==> src/rtl/m_stbuf_pkg.sv <==
// Shared definitions for the posted-write store buffer: entry field widths
// and the full-word byte-enable constant. Entry layout is {valid, addr[AW-1:2], be, data}.
package m_stbuf_pkg;

  localparam int DATA_W = 32;
  localparam int BE_W   = 4;
  localparam int OFFS_W = 2;

  localparam logic [BE_W-1:0] BE_FULL = 4'hf;

  // Width of one packed entry for a given byte-address width
  function automatic int entry_w(input int aw);
    return 1 + (aw - OFFS_W) + BE_W + DATA_W;
  endfunction

endpackage

==> src/rtl/m_store_buffer_if.sv <==
// Processor/memory-side signal bundle of the store buffer. The buffer uses the
// slave modport; the processor and data-memory environment uses master.
interface m_store_buffer_if
  import m_stbuf_pkg::*;
#(
  parameter int AW = 32
);

  logic              w_st_valid;
  logic              w_st_ready;
  logic [AW-1:0]     w_st_addr;
  logic [DATA_W-1:0] w_st_data;
  logic [BE_W-1:0]   w_st_be;

  logic              w_ld_valid;
  logic [AW-1:0]     w_ld_addr;
  logic              w_ld_hit;
  logic [DATA_W-1:0] w_ld_data;
  logic              w_ld_stall;

  logic              w_mem_we;
  logic [AW-1:0]     w_mem_addr;
  logic [DATA_W-1:0] w_mem_wdata;
  logic [BE_W-1:0]   w_mem_be;
  logic              w_mem_ready;

  logic              w_empty;

  modport master (
    output w_st_valid, w_st_addr, w_st_data, w_st_be,
    output w_ld_valid, w_ld_addr,
    output w_mem_ready,
    input  w_st_ready, w_ld_hit, w_ld_data, w_ld_stall,
    input  w_mem_we, w_mem_addr, w_mem_wdata, w_mem_be,
    input  w_empty
  );

  modport slave (
    input  w_st_valid, w_st_addr, w_st_data, w_st_be,
    input  w_ld_valid, w_ld_addr,
    input  w_mem_ready,
    output w_st_ready, w_ld_hit, w_ld_data, w_ld_stall,
    output w_mem_we, w_mem_addr, w_mem_wdata, w_mem_be,
    output w_empty
  );

endinterface

==> src/rtl/m_stbuf_match.sv <==
// Youngest-match priority search over the live store entries (head .. head+count-1).
// A later (younger) matching entry overrides any older one.
module m_stbuf_match
  import m_stbuf_pkg::*;
#(
  parameter int DEPTH = 4,
  parameter int AW    = 32,
  localparam int PW   = $clog2(DEPTH),
  localparam int CW   = PW + 1,
  localparam int WAW  = AW - OFFS_W
) (
  input  logic [DEPTH-1:0] valid_i,
  input  logic [WAW-1:0]   waddr_i [DEPTH],
  input  logic [BE_W-1:0]  be_i    [DEPTH],
  input  logic [PW-1:0]    head_i,
  input  logic [CW-1:0]    count_i,
  input  logic [WAW-1:0]   key_i,
  output logic             match_o,
  output logic [PW-1:0]    idx_o,
  output logic             full_o
);

  logic [PW-1:0] pos_s;
  logic          hit_s;

  // Walk oldest to youngest so the last hit is the youngest matching entry
  always_comb begin
    match_o = 1'b0;
    idx_o   = '0;
    full_o  = 1'b0;
    pos_s   = '0;
    hit_s   = 1'b0;
    for (int k = 0; k < DEPTH; k++) begin
      pos_s   = head_i + PW'(k);
      hit_s   = (CW'(k) < count_i) && valid_i[pos_s] && (waddr_i[pos_s] == key_i);
      match_o = match_o | hit_s;
      idx_o   = hit_s ? pos_s : idx_o;
      full_o  = hit_s ? (be_i[pos_s] == BE_FULL) : full_o;
    end
  end

endmodule

==> src/rtl/m_store_buffer.sv <==
// Posted-write store buffer: FIFO of word stores drained one per cycle to data
// memory, with load lookup. Full-word forwarding is built only when STBUF_FWD_EN is defined.
module m_store_buffer
  import m_stbuf_pkg::*;
#(
  parameter int DEPTH = 4,
  parameter int AW    = 32
) (
  input  logic            w_clk,
  input  logic            w_rst_n,
  m_store_buffer_if.slave bus
);

  localparam int PW  = $clog2(DEPTH);
  localparam int CW  = PW + 1;
  localparam int WAW = AW - OFFS_W;

  logic [PW-1:0]     head_q, head_d;
  logic [PW-1:0]     tail_q, tail_d;
  logic [CW-1:0]     count_q, count_d;
  logic [DEPTH-1:0]  valid_q, valid_d;
  logic [WAW-1:0]    waddr_q [DEPTH];
  logic [WAW-1:0]    waddr_d [DEPTH];
  logic [BE_W-1:0]   be_q    [DEPTH];
  logic [BE_W-1:0]   be_d    [DEPTH];
  logic [DATA_W-1:0] data_q  [DEPTH];
  logic [DATA_W-1:0] data_d  [DEPTH];

  logic          st_ready_s;
  logic          mem_we_s;
  logic          push_s;
  logic          pop_s;
  logic          m_match_s;
  logic [PW-1:0] m_idx_s;
  logic          m_full_s;
  logic          unused_s;

  // Full only when every slot is occupied; a same-cycle pop does not open a slot
  assign st_ready_s = (count_q != CW'(DEPTH));
  assign mem_we_s   = (count_q != {CW{1'b0}});
  assign push_s     = bus.w_st_valid && st_ready_s;
  assign pop_s      = mem_we_s && bus.w_mem_ready;

  // Next-state for pointers, occupancy and entry storage
  always_comb begin
    head_d  = head_q;
    tail_d  = tail_q;
    count_d = count_q;
    valid_d = valid_q;
    waddr_d = waddr_q;
    be_d    = be_q;
    data_d  = data_q;

    if (push_s) begin
      waddr_d[tail_q] = bus.w_st_addr[AW-1:OFFS_W];
      be_d[tail_q]    = bus.w_st_be;
      data_d[tail_q]  = bus.w_st_data;
      valid_d[tail_q] = 1'b1;
      tail_d          = tail_q + PW'(1);
    end else begin
      tail_d = tail_q;
    end

    if (pop_s) begin
      valid_d[head_q] = 1'b0;
      head_d          = head_q + PW'(1);
    end else begin
      head_d = head_q;
    end

    case ({push_s, pop_s})
      2'b10:   count_d = count_q + CW'(1);
      2'b01:   count_d = count_q - CW'(1);
      default: count_d = count_q;
    endcase
  end

  // State registers; reset discards every pending entry
  always_ff @(posedge w_clk or negedge w_rst_n) begin
    if (!w_rst_n) begin
      head_q  <= '0;
      tail_q  <= '0;
      count_q <= '0;
      valid_q <= '0;
      for (int i = 0; i < DEPTH; i++) begin
        waddr_q[i] <= '0;
        be_q[i]    <= '0;
        data_q[i]  <= '0;
      end
    end else begin
      head_q  <= head_d;
      tail_q  <= tail_d;
      count_q <= count_d;
      valid_q <= valid_d;
      waddr_q <= waddr_d;
      be_q    <= be_d;
      data_q  <= data_d;
    end
  end

  assign bus.w_st_ready  = st_ready_s;
  assign bus.w_mem_we    = mem_we_s;
  assign bus.w_mem_addr  = {waddr_q[head_q], {OFFS_W{1'b0}}};
  assign bus.w_mem_wdata = data_q[head_q];
  assign bus.w_mem_be    = be_q[head_q];
  assign bus.w_empty     = (count_q == {CW{1'b0}});

  m_stbuf_match #(
    .DEPTH (DEPTH),
    .AW    (AW)
  ) u_match (
    .valid_i (valid_q),
    .waddr_i (waddr_q),
    .be_i    (be_q),
    .head_i  (head_q),
    .count_i (count_q),
    .key_i   (bus.w_ld_addr[AW-1:OFFS_W]),
    .match_o (m_match_s),
    .idx_o   (m_idx_s),
    .full_o  (m_full_s)
  );

`ifdef STBUF_FWD_EN
  // A partial youngest match cannot be merged with memory data, so it stalls
  assign bus.w_ld_hit   = bus.w_ld_valid && m_match_s && m_full_s;
  assign bus.w_ld_stall = bus.w_ld_valid && m_match_s && !m_full_s;
  assign bus.w_ld_data  = (bus.w_ld_valid && m_match_s && m_full_s) ? data_q[m_idx_s] : {DATA_W{1'b0}};
  assign unused_s       = ^{bus.w_st_addr[OFFS_W-1:0], bus.w_ld_addr[OFFS_W-1:0]};
`else
  assign bus.w_ld_hit   = 1'b0;
  assign bus.w_ld_stall = bus.w_ld_valid && m_match_s;
  assign bus.w_ld_data  = {DATA_W{1'b0}};
  assign unused_s       = ^{bus.w_st_addr[OFFS_W-1:0], bus.w_ld_addr[OFFS_W-1:0], m_idx_s, m_full_s};
`endif

endmodule

==> src/flat_wrapper.sv <==
// flat-port wrapper written by rule: the top's interface ports become plain ports
module m_store_buffer_flat import m_stbuf_pkg::*;
#(
  parameter int DEPTH = 4,
  parameter int AW    = 32
)
  (w_clk, w_rst_n, bus_w_st_valid, bus_w_st_addr, bus_w_st_data, bus_w_st_be, bus_w_ld_valid, bus_w_ld_addr, bus_w_mem_ready, bus_w_st_ready, bus_w_ld_hit, bus_w_ld_data, bus_w_ld_stall, bus_w_mem_we, bus_w_mem_addr, bus_w_mem_wdata, bus_w_mem_be, bus_w_empty);
  m_store_buffer_if #(.AW(AW)) bus_i ();
  input  logic w_clk;
  input  logic w_rst_n;
  input wire logic [$bits(bus_i.w_st_valid)-1:0] bus_w_st_valid;
  input wire logic [$bits(bus_i.w_st_addr)-1:0] bus_w_st_addr;
  input wire logic [$bits(bus_i.w_st_data)-1:0] bus_w_st_data;
  input wire logic [$bits(bus_i.w_st_be)-1:0] bus_w_st_be;
  input wire logic [$bits(bus_i.w_ld_valid)-1:0] bus_w_ld_valid;
  input wire logic [$bits(bus_i.w_ld_addr)-1:0] bus_w_ld_addr;
  input wire logic [$bits(bus_i.w_mem_ready)-1:0] bus_w_mem_ready;
  output wire logic [$bits(bus_i.w_st_ready)-1:0] bus_w_st_ready;
  output wire logic [$bits(bus_i.w_ld_hit)-1:0] bus_w_ld_hit;
  output wire logic [$bits(bus_i.w_ld_data)-1:0] bus_w_ld_data;
  output wire logic [$bits(bus_i.w_ld_stall)-1:0] bus_w_ld_stall;
  output wire logic [$bits(bus_i.w_mem_we)-1:0] bus_w_mem_we;
  output wire logic [$bits(bus_i.w_mem_addr)-1:0] bus_w_mem_addr;
  output wire logic [$bits(bus_i.w_mem_wdata)-1:0] bus_w_mem_wdata;
  output wire logic [$bits(bus_i.w_mem_be)-1:0] bus_w_mem_be;
  output wire logic [$bits(bus_i.w_empty)-1:0] bus_w_empty;
  assign bus_i.w_st_valid = bus_w_st_valid;
  assign bus_i.w_st_addr = bus_w_st_addr;
  assign bus_i.w_st_data = bus_w_st_data;
  assign bus_i.w_st_be = bus_w_st_be;
  assign bus_i.w_ld_valid = bus_w_ld_valid;
  assign bus_i.w_ld_addr = bus_w_ld_addr;
  assign bus_i.w_mem_ready = bus_w_mem_ready;
  assign bus_w_st_ready = bus_i.w_st_ready;
  assign bus_w_ld_hit = bus_i.w_ld_hit;
  assign bus_w_ld_data = bus_i.w_ld_data;
  assign bus_w_ld_stall = bus_i.w_ld_stall;
  assign bus_w_mem_we = bus_i.w_mem_we;
  assign bus_w_mem_addr = bus_i.w_mem_addr;
  assign bus_w_mem_wdata = bus_i.w_mem_wdata;
  assign bus_w_mem_be = bus_i.w_mem_be;
  assign bus_w_empty = bus_i.w_empty;
  m_store_buffer #(.DEPTH(DEPTH), .AW(AW)) u_core (.w_clk(w_clk), .w_rst_n(w_rst_n), .bus(bus_i));
endmodule
==> config.mk <==
export PLATFORM = asap7
export DESIGN_NAME = m_store_buffer_flat
export DESIGN_NICKNAME = d
export VERILOG_FILES = /design/src/rtl/m_stbuf_pkg.sv /design/src/rtl/m_store_buffer_if.sv /design/src/rtl/m_stbuf_match.sv /design/src/rtl/m_store_buffer.sv /design/src/flat_wrapper.sv
export SDC_FILE = /design/constraint.sdc
export NUM_CORES = 1
export LEC_CHECK = 0
export BUFFER_PORTS_ARGS = -buffer_cell BUFx2_ASAP7_75t_R
export CAP_MARGIN = 40
export CORE_UTILIZATION = 55
export CORNER = TC
export DETAILED_ROUTE_END_ITERATION = 8
export HOLD_SLACK_MARGIN = 12.0
export PLACE_DENSITY = 0.77
export SLEW_MARGIN = 20
export SYNTH_ARGS = -nofsm -noshare
export SYNTH_HDL_FRONTEND = slang
export SYNTH_SLANG_ARGS = --single-unit
==> constraint.sdc <==
# times in ps, capacitances in fF
create_clock -name w_clk -period 570 [get_ports w_clk]
set_clock_uncertainty 10 [all_clocks]
set_input_delay 142.5 -clock w_clk [delete_from_list [all_inputs] [get_ports w_clk]]
set_output_delay 142.5 -clock w_clk [all_outputs]
set_load 10 [all_outputs]
==> results of run 1 <==
-- worst reg2reg max path: cells and delay by family, from the launching register on --
family                 cells  stage delay (ps)
AOI/OAI and AO/OA          1               39
buffers and inverters      3              122
DFF                        1               73
and+or+nand+nor            3              154
-- stage by stage --
step | utilization | setup TNS, ps
after floorplan | - | 0
after CTS | 0.633 | -75.1
after global placement | 0.611 | 0
after detailed placement | 0.612 | -0.975
final | 0.637 | -81.1
after global routing | 0.637 | -90.1
-- power breakdown --
group          switching (W)  internal (W)  leakage [nW]  total (W)
combinational        0.00188       0.00157           145    0.00345
clock               0.000219      0.000243          11.0   0.000462
sequential          0.000250      0.000965          47.0    0.00122
total                0.00235       0.00278           203    0.00513
-- worst min path at each step --
stage	startpoint	slack (ps)	depth (start not counted)	end
finish	w_rst_n	49	1	u_core.waddr_q[85]
global route	w_rst_n	48	1	u_core.waddr_q[55]
CTS	w_rst_n	51	1	u_core.waddr_q[85]
detailed placement	u_core.data_q[101]	60	2	u_core.data_q[101]
global placement	u_core.data_q[96]	60	2	u_core.data_q[96]
floorplan	u_core.data_q[34]	58	3	u_core.data_q[34]
-- cell families (layout without fill, tap and decap cells) --
kind of cell    Yosys count  in the layout  share of synthesized area
flops                   275            275                      0.394
other cells               2            310                   0.000331
buf+inv                 380            486                     0.0905
xor+xnor                 69             69                     0.0419
simple gates            553            553                      0.186
compound gates          745            745                      0.287
-- timing repair --
item	4_1_cts	5_1_grt
endpoints found under the setup margin	1	19
cloned	6	6
hold buffers	0	0
setup buffers	6	0
pin swaps	6	1
resized for setup	25	5
-- layout by cell type, fill, tap and decap left out, types with 3 or more instances in the layout --
cell type	netlist	layout
AO22x1	4	4
AND5x1	8	8
BUFx4f	5	4
AND3x1	7	7
AOI22x1	11	11
OR2x2	6	6
BUFx2	158	168
OA222x2	4	4
BUFx3	17	47
OA211x2	166	166
NOR2x1	240	240
AND4x1	24	24
BUFx6f	6	19
BUFx16f	0	19
TIEHIx1	1	275
BUFx10	0	9
OR3x1	18	18
AOI21x1	75	75
TIELOx1	1	35
INVx1	188	187
OAI21x1	9	9
NAND2x1	124	123
BUFx12f	4	12
AO21x1	418	417
XNOR2x2	67	67
DFFASRHQNx1	275	275
INVx4	1	4
OA21x2	35	35
BUFx4	1	4
INVx3	0	3
BUFx8	0	5
OA22x2	10	10
AND2x2	122	122
-- flip-flops by register name (all words and copies together) (netlist names) --
| signal | flops |
|---|---|
| u_core.waddr_q | 120 |
| u_core.data_q | 128 |
| u_core.be_q | 16 |
| u_core.tail_q | 2 |
| u_core.head_q | 2 |
| u_core.count_q | 3 |
| u_core.valid_q | 4 |
-- layer usage --
layer / vias to the layer above / track usage / part of all wire
M1: 7267 / - / -
M2: 10970 / 0.304 / 0.34
M3: 1471 / 0.259 / 0.49
M4: 194 / 0.0300 / 0.13
M5: 2 / 0.0342 / 0.042
M6: 0 / 0 / 0
M7: - / 0 / 0
-- final cells by class --
| cell class | count | share of cell area |
|---|---|---|
| multi-input cells | 1367 | 0.453 |
| flip-flops and latches | 275 | 0.347 |
| repair buffers | 266 | 0.0881 |
| tie cells | 310 | 0.0451 |
| inverters | 189 | 0.0278 |
| clock buffers | 23 | 0.0211 |
| well taps | 160 | 0.0155 |
| clock inverters | 8 | 0.00344 |
==> impl_metrics.csv, run 1 <==
group,metric,value,unit
timing,timing.final.hold_violations,0,
floorplanning,dieHeight,23.9,um
finish,fin_nets,2532,
floorplanning,io_pins,210,
finish,stdcell_area,301,um^2
clock_tree,clk_path_buf_depth,3,
detailed_routing,drt-pass1-iter-count,4,
critical_path,crit_path_max_fanout,9,
critical_path,cpPeakStageDelay,64,ps
critical_path,worst-r2r-cell-count,7,
critical_path,crit_required,418,ps
logic_synthesis,synth-warning-count,1,
logic_synthesis,yosys_most_used_dff,"DFFASRHQNx1",
critical_path,worst-path-stages,12,
logic_synthesis,syn_area_per_cell,0.131,um^2
status,status,"finished with violations",
placed_design,placed_area,289,um^2
finish,insertedDiodeCount,0,
critical_path,r2r_setup_slack,153,ps
pwr,p_total,0.00513,W
detailed_routing,drtIter0Drc,604,
timing,fin_crit_sh,1.14,
logic_synthesis,synth.most_common_cell,"AO21x1",
detailed_routing,ant_nets,0,
logic_synthesis,synth_top_area_frac,0.394,
logic_synthesis,synth_area_leader_cell,"DFFASRHQNx1",
timing,min_period,651,ps
placed_design,dp.cells,2548,
detailed_routing,wl_per_cell,2.42,um
finish,seq_area,104,um^2
job,cap_violations,0,
timing,setup_viol,1,
detailed_routing,wl,6280,um
floorplanning,die_x,23.9,um
timing,worst_slew_pin_slew,226,ps
pwr,vdd_drop_max,11.1,mV
clock_tree,clkLatencyLatePin,88,ps
floorplanning,die-area,572,um^2
clock_tree,clock-root-buffer,"BUFx8",
finish,areaGrowthSynthToFinish,13.8,%
critical_path,worst_r2r_endpoint,"u_core.data_q[97]",
detailed_routing,wl_m4,806,um
detailed_routing,drc_errors,0,
grt,grt_pass1_wl,9420,um
detailed_routing,wl_m3,3070,um
critical_path,critPathLaunch,"u_core.head_q[0]",
finish,drive_gt1_frac,0.295,
critical_path,critical_path_buf_inv_count,4,
clock_tree,cts.clk_slew.worst_paths,18,ps
critical_path,crit_arrival,499,ps
logic_synthesis,synthTopCellsByArea,"DFFASRHQNx1 (39%), AO21x1 (14%), NOR2x1 (7.9%)",
timing,slew_violations,0,
status,violations,"negative setup slack",
critical_path,cp-start-kind,"register",
clock_tree,cts_buffers,18,
clock_tree,cts_tree,"done",
timing,hold_ws,48.6,ps
critical_path,rr_startpoint,"u_core.count_q[1]",
logic_synthesis,ys_types,42,
grt,grt_pass1_vias,17785,
finish,fin_cells,2598,
timing,rsz0062_at_grt,"true",
pwr,power_density,17000,nW/um^2
timing,setup_slack,-81.1,ps
grt,track_usage,0.127,
logic_synthesis,synthesis.area,264,um^2
critical_path,critPathCapture,"bus_w_ld_stall",
detailed_routing,num_vias,19904,
detailed_routing,via_per_inst,7.66,
critical_path,path_cells,"BUFx3 -> BUFx12f -> BUFx12f -> NAND2x2 -> OA211x2 -> AO21x1 -> XNOR2x2 -> AND5x1 -> AND4x1 -> AO33x2 -> OA31x2 -> BUFx6f",
floorplanning,core-area,472,um^2
logic_synthesis,syn_inst,2024,
pwr,leakagePower,203,nW
timing,max_slew_margin,0.295,
grt,grt_max_degree,134,
floorplanning,rows,80,
logic_synthesis,yosysSeqAreaShare,0.394,
critical_path,path_common_cell,"BUFx12f",
clock_tree,htree_levels,1,
finish,num-fill-cells,2423,
detailed_routing,wl_m2,2130,um
placed_design,post-dp-hpwl,4250,um
critical_path,slowest_stage,"DFFASRHQNx1",
placed_design,port_buffers,170,
finish,multi_input_area,136,um^2
critical_path,crit_family,"compound AO/OA/AOI/OAI gates",
clock_tree,cts.sinks,275,
logic_synthesis,synth-async-reset-ratio,1.00,
placed_design,finalWeightedCongestion,0.655,
logic_synthesis,synth_seq_cells,275,
logic_synthesis,synth_commonest_cells,"AO21x1 (418), DFFASRHQNx1 (275), NOR2x1 (240)",
placed_design,dp_slack,-0.975,ps
floorplanning,start_util,0.560,
timing,fmax,1540,MHz
grt,overflow,0,
worst_hold_path,hold_path_class,"in -> async",
critical_path,crit_type,"reg -> out",
critical_path,cp-end-kind,"output pin",
(Power assumes the default switching activity.)
==> run 2, diff against run 1 <==
Settings changed: CORE_ASPECT_RATIO set to 2, CTS_CLUSTER_SIZE set to 14.
==> impl_metrics.csv, run 2 (synthesized netlist as in run 1, its figures left out) <==
group,metric,value,unit
grt,track_usage,0.135,
critical_path,crit_required,418,ps
finish,layout_commonest_cell,"AO21x1",
clock_tree,clk_path_buf_depth,3,
detailed_routing,num_vias,19983,
finish,largest_reg_flops,128,
timing,min_period,648,ps
timing,max_slew_margin,0.463,
status,status,"finished with violations",
detailed_routing,drc_errors,0,
placed_design,finalWeightedCongestion,0.653,
timing,hold_ws,40.7,ps
floorplanning,die_x,17.5,um
clock_tree,ctsHoldBuffers,0,
finish,final_cell_mix,"AO21x1 (418), DFFASRHQNx1 (275), TIEHIx1 (275), NOR2x1 (240), INVx1 (187)",
detailed_routing,drt-pass1-iter-count,4,
status,violations,"negative setup slack",
clock_tree,cts_buffers,23,
placed_design,post-dp-hpwl,4640,um
finish,fin_nets,2553,
critical_path,crit_type,"reg -> out",
floorplanning,io_pins,210,
critical_path,cp-end-kind,"output pin",
pwr,leakagePower,208,nW
finish,insertedDiodeCount,0,
finish,regMostFlops,"u_core.data_q",
grt,grt_pass1_vias,18579,
timing,setup_slack,-78.3,ps
clock_tree,clock-root-buffer,"BUFx8",
critical_path,cp-start-kind,"register",
pwr,power_density,17000,nW/um^2
floorplanning,rows,114,
timing,fin_crit_sh,1.14,
critical_path,crit_path_max_fanout,9,
detailed_routing,via_per_inst,7.47,
floorplanning,dieHeight,33.0,um
pwr,p_total,0.00520,W
critical_path,crit_arrival,496,ps
timing,setup_viol,7,
detailed_routing,drtIter0Drc,491,
finish,areaGrowthSynthToFinish,15.6,%
grt,grt_pass1_wl,9910,um
detailed_routing,wl_per_cell,2.49,um
clock_tree,clkLatencyLatePin,91,ps
floorplanning,start_util,0.556,
finish,largestRegisters,"u_core.data_q (128), u_core.waddr_q (120), u_core.be_q (16)",
finish,drive_gt1_frac,0.297,
clock_tree,cts.clk_slew.worst_paths,13,ps
detailed_routing,wl,6660,um
floorplanning,die-area,578,um^2
detailed_routing,ant_nets,0,
placed_design,port_buffers,170,
timing,timing.final.hold_violations,0,
floorplanning,core-area,475,um^2
timing,slew_violations,0,
clock_tree,htree_levels,1,
worst_hold_path,hold_path_class,"in -> async",
grt,grt_max_degree,116,
pwr,vdd_drop_max,9.52,mV
grt,overflow,0,
clock_tree,cts.sinks,275,
timing,rsz0062_at_grt,"true",
job,cap_violations,0,
timing,worst_slew_pin_slew,172,ps
timing,fmax,1540,MHz
clock_tree,cts_tree,"done",
-- run 2: path summary, 6_finish.rpt --
| path | from | to | slack [ps] | depth (start not counted) |
|---|---|---|---|---|
| max | u_core.head_q[0] | bus_w_ld_stall | -78 | 12 |
| min | w_rst_n | u_core.waddr_q[35] | 41 | 1 |
| max reg2reg | u_core.count_q[1] | u_core.waddr_q[37] | 156 | 7 |
| min reg2reg | u_core.data_q[109] | u_core.data_q[109] | 60 | 2 |
| max in group asynchronous | w_rst_n | u_core.data_q[6] | 283 | 3 |
| min in group w_clk | u_core.data_q[109] | u_core.data_q[109] | 60 | 2 |
-- run 2: area by class of cell --
class | count | area, um^2
well taps | 228 | 6.65
flip-flops and latches | 275 | 104
clock buffers | 23 | 6.94
clock inverters | 1 | 0.0875
repair buffers | 282 | 29.2
multi-input cells | 1367 | 136
fillers | 2521 | 170
inverters | 189 | 8.50
tie cells | 310 | 13.6
-- run 2: worst max-delay path, cell delays in order (launching register included) --
cell and delay, ps:
DFFASRHQNx1 60, BUFx6f 28, BUFx12f 23, BUFx12f 26, BUFx6f 18, OA211x2 30
AO21x1 25, XNOR2x2 29, AND4x1 30, AND5x1 40, AO33x2 33, OA31x2 27
BUFx6f 23
-- run 2: layer usage --
| layer | part of all wire | track usage | up-vias | wire [um] |
|---|---|---|---|---|
| M4 | 0.13 | 0.0336 | 156 | 866 |
| M6 | 0 | 0 | 0 | 0 |
| M3 | 0.53 | 0.300 | 1563 | 3550 |
| M7 | 0 | 0 | - | 0 |
| M1 | - | - | 7297 | - |
| M5 | 0.049 | 0.0461 | 0 | 327 |
| M2 | 0.29 | 0.275 | 10967 | 1910 |
-- run 2: power by group --
part           leakage (nW)  switching [W]  internal [W]  total (W)
logic                   150        0.00193       0.00160    0.00352
registers              47.0       0.000249      0.000968    0.00122
clock network          11.1       0.000205      0.000258   0.000463
-- run 2: metrics by stage --
stage,cells,utilization,TNS [ps],setup slack [ps],area [um^2]
floorplan,2332,-,0,16.4,278
global placement,2614,0.610,0,0.739,290
detailed placement,2614,0.610,-2.95,-2.95,290
CTS,2652,0.633,-77.9,-77.9,301
global route,2675,0.643,-199,-86.9,305
finish,2675,0.643,-100,-78.3,305
-- run 2: what timing repair did --
item,4_1_cts,5_1_grt
pin swaps,3,20
cloned,10,5
setup endpoints to repair,21,14
gates resized for setup,45,45
setup buffers,4,18
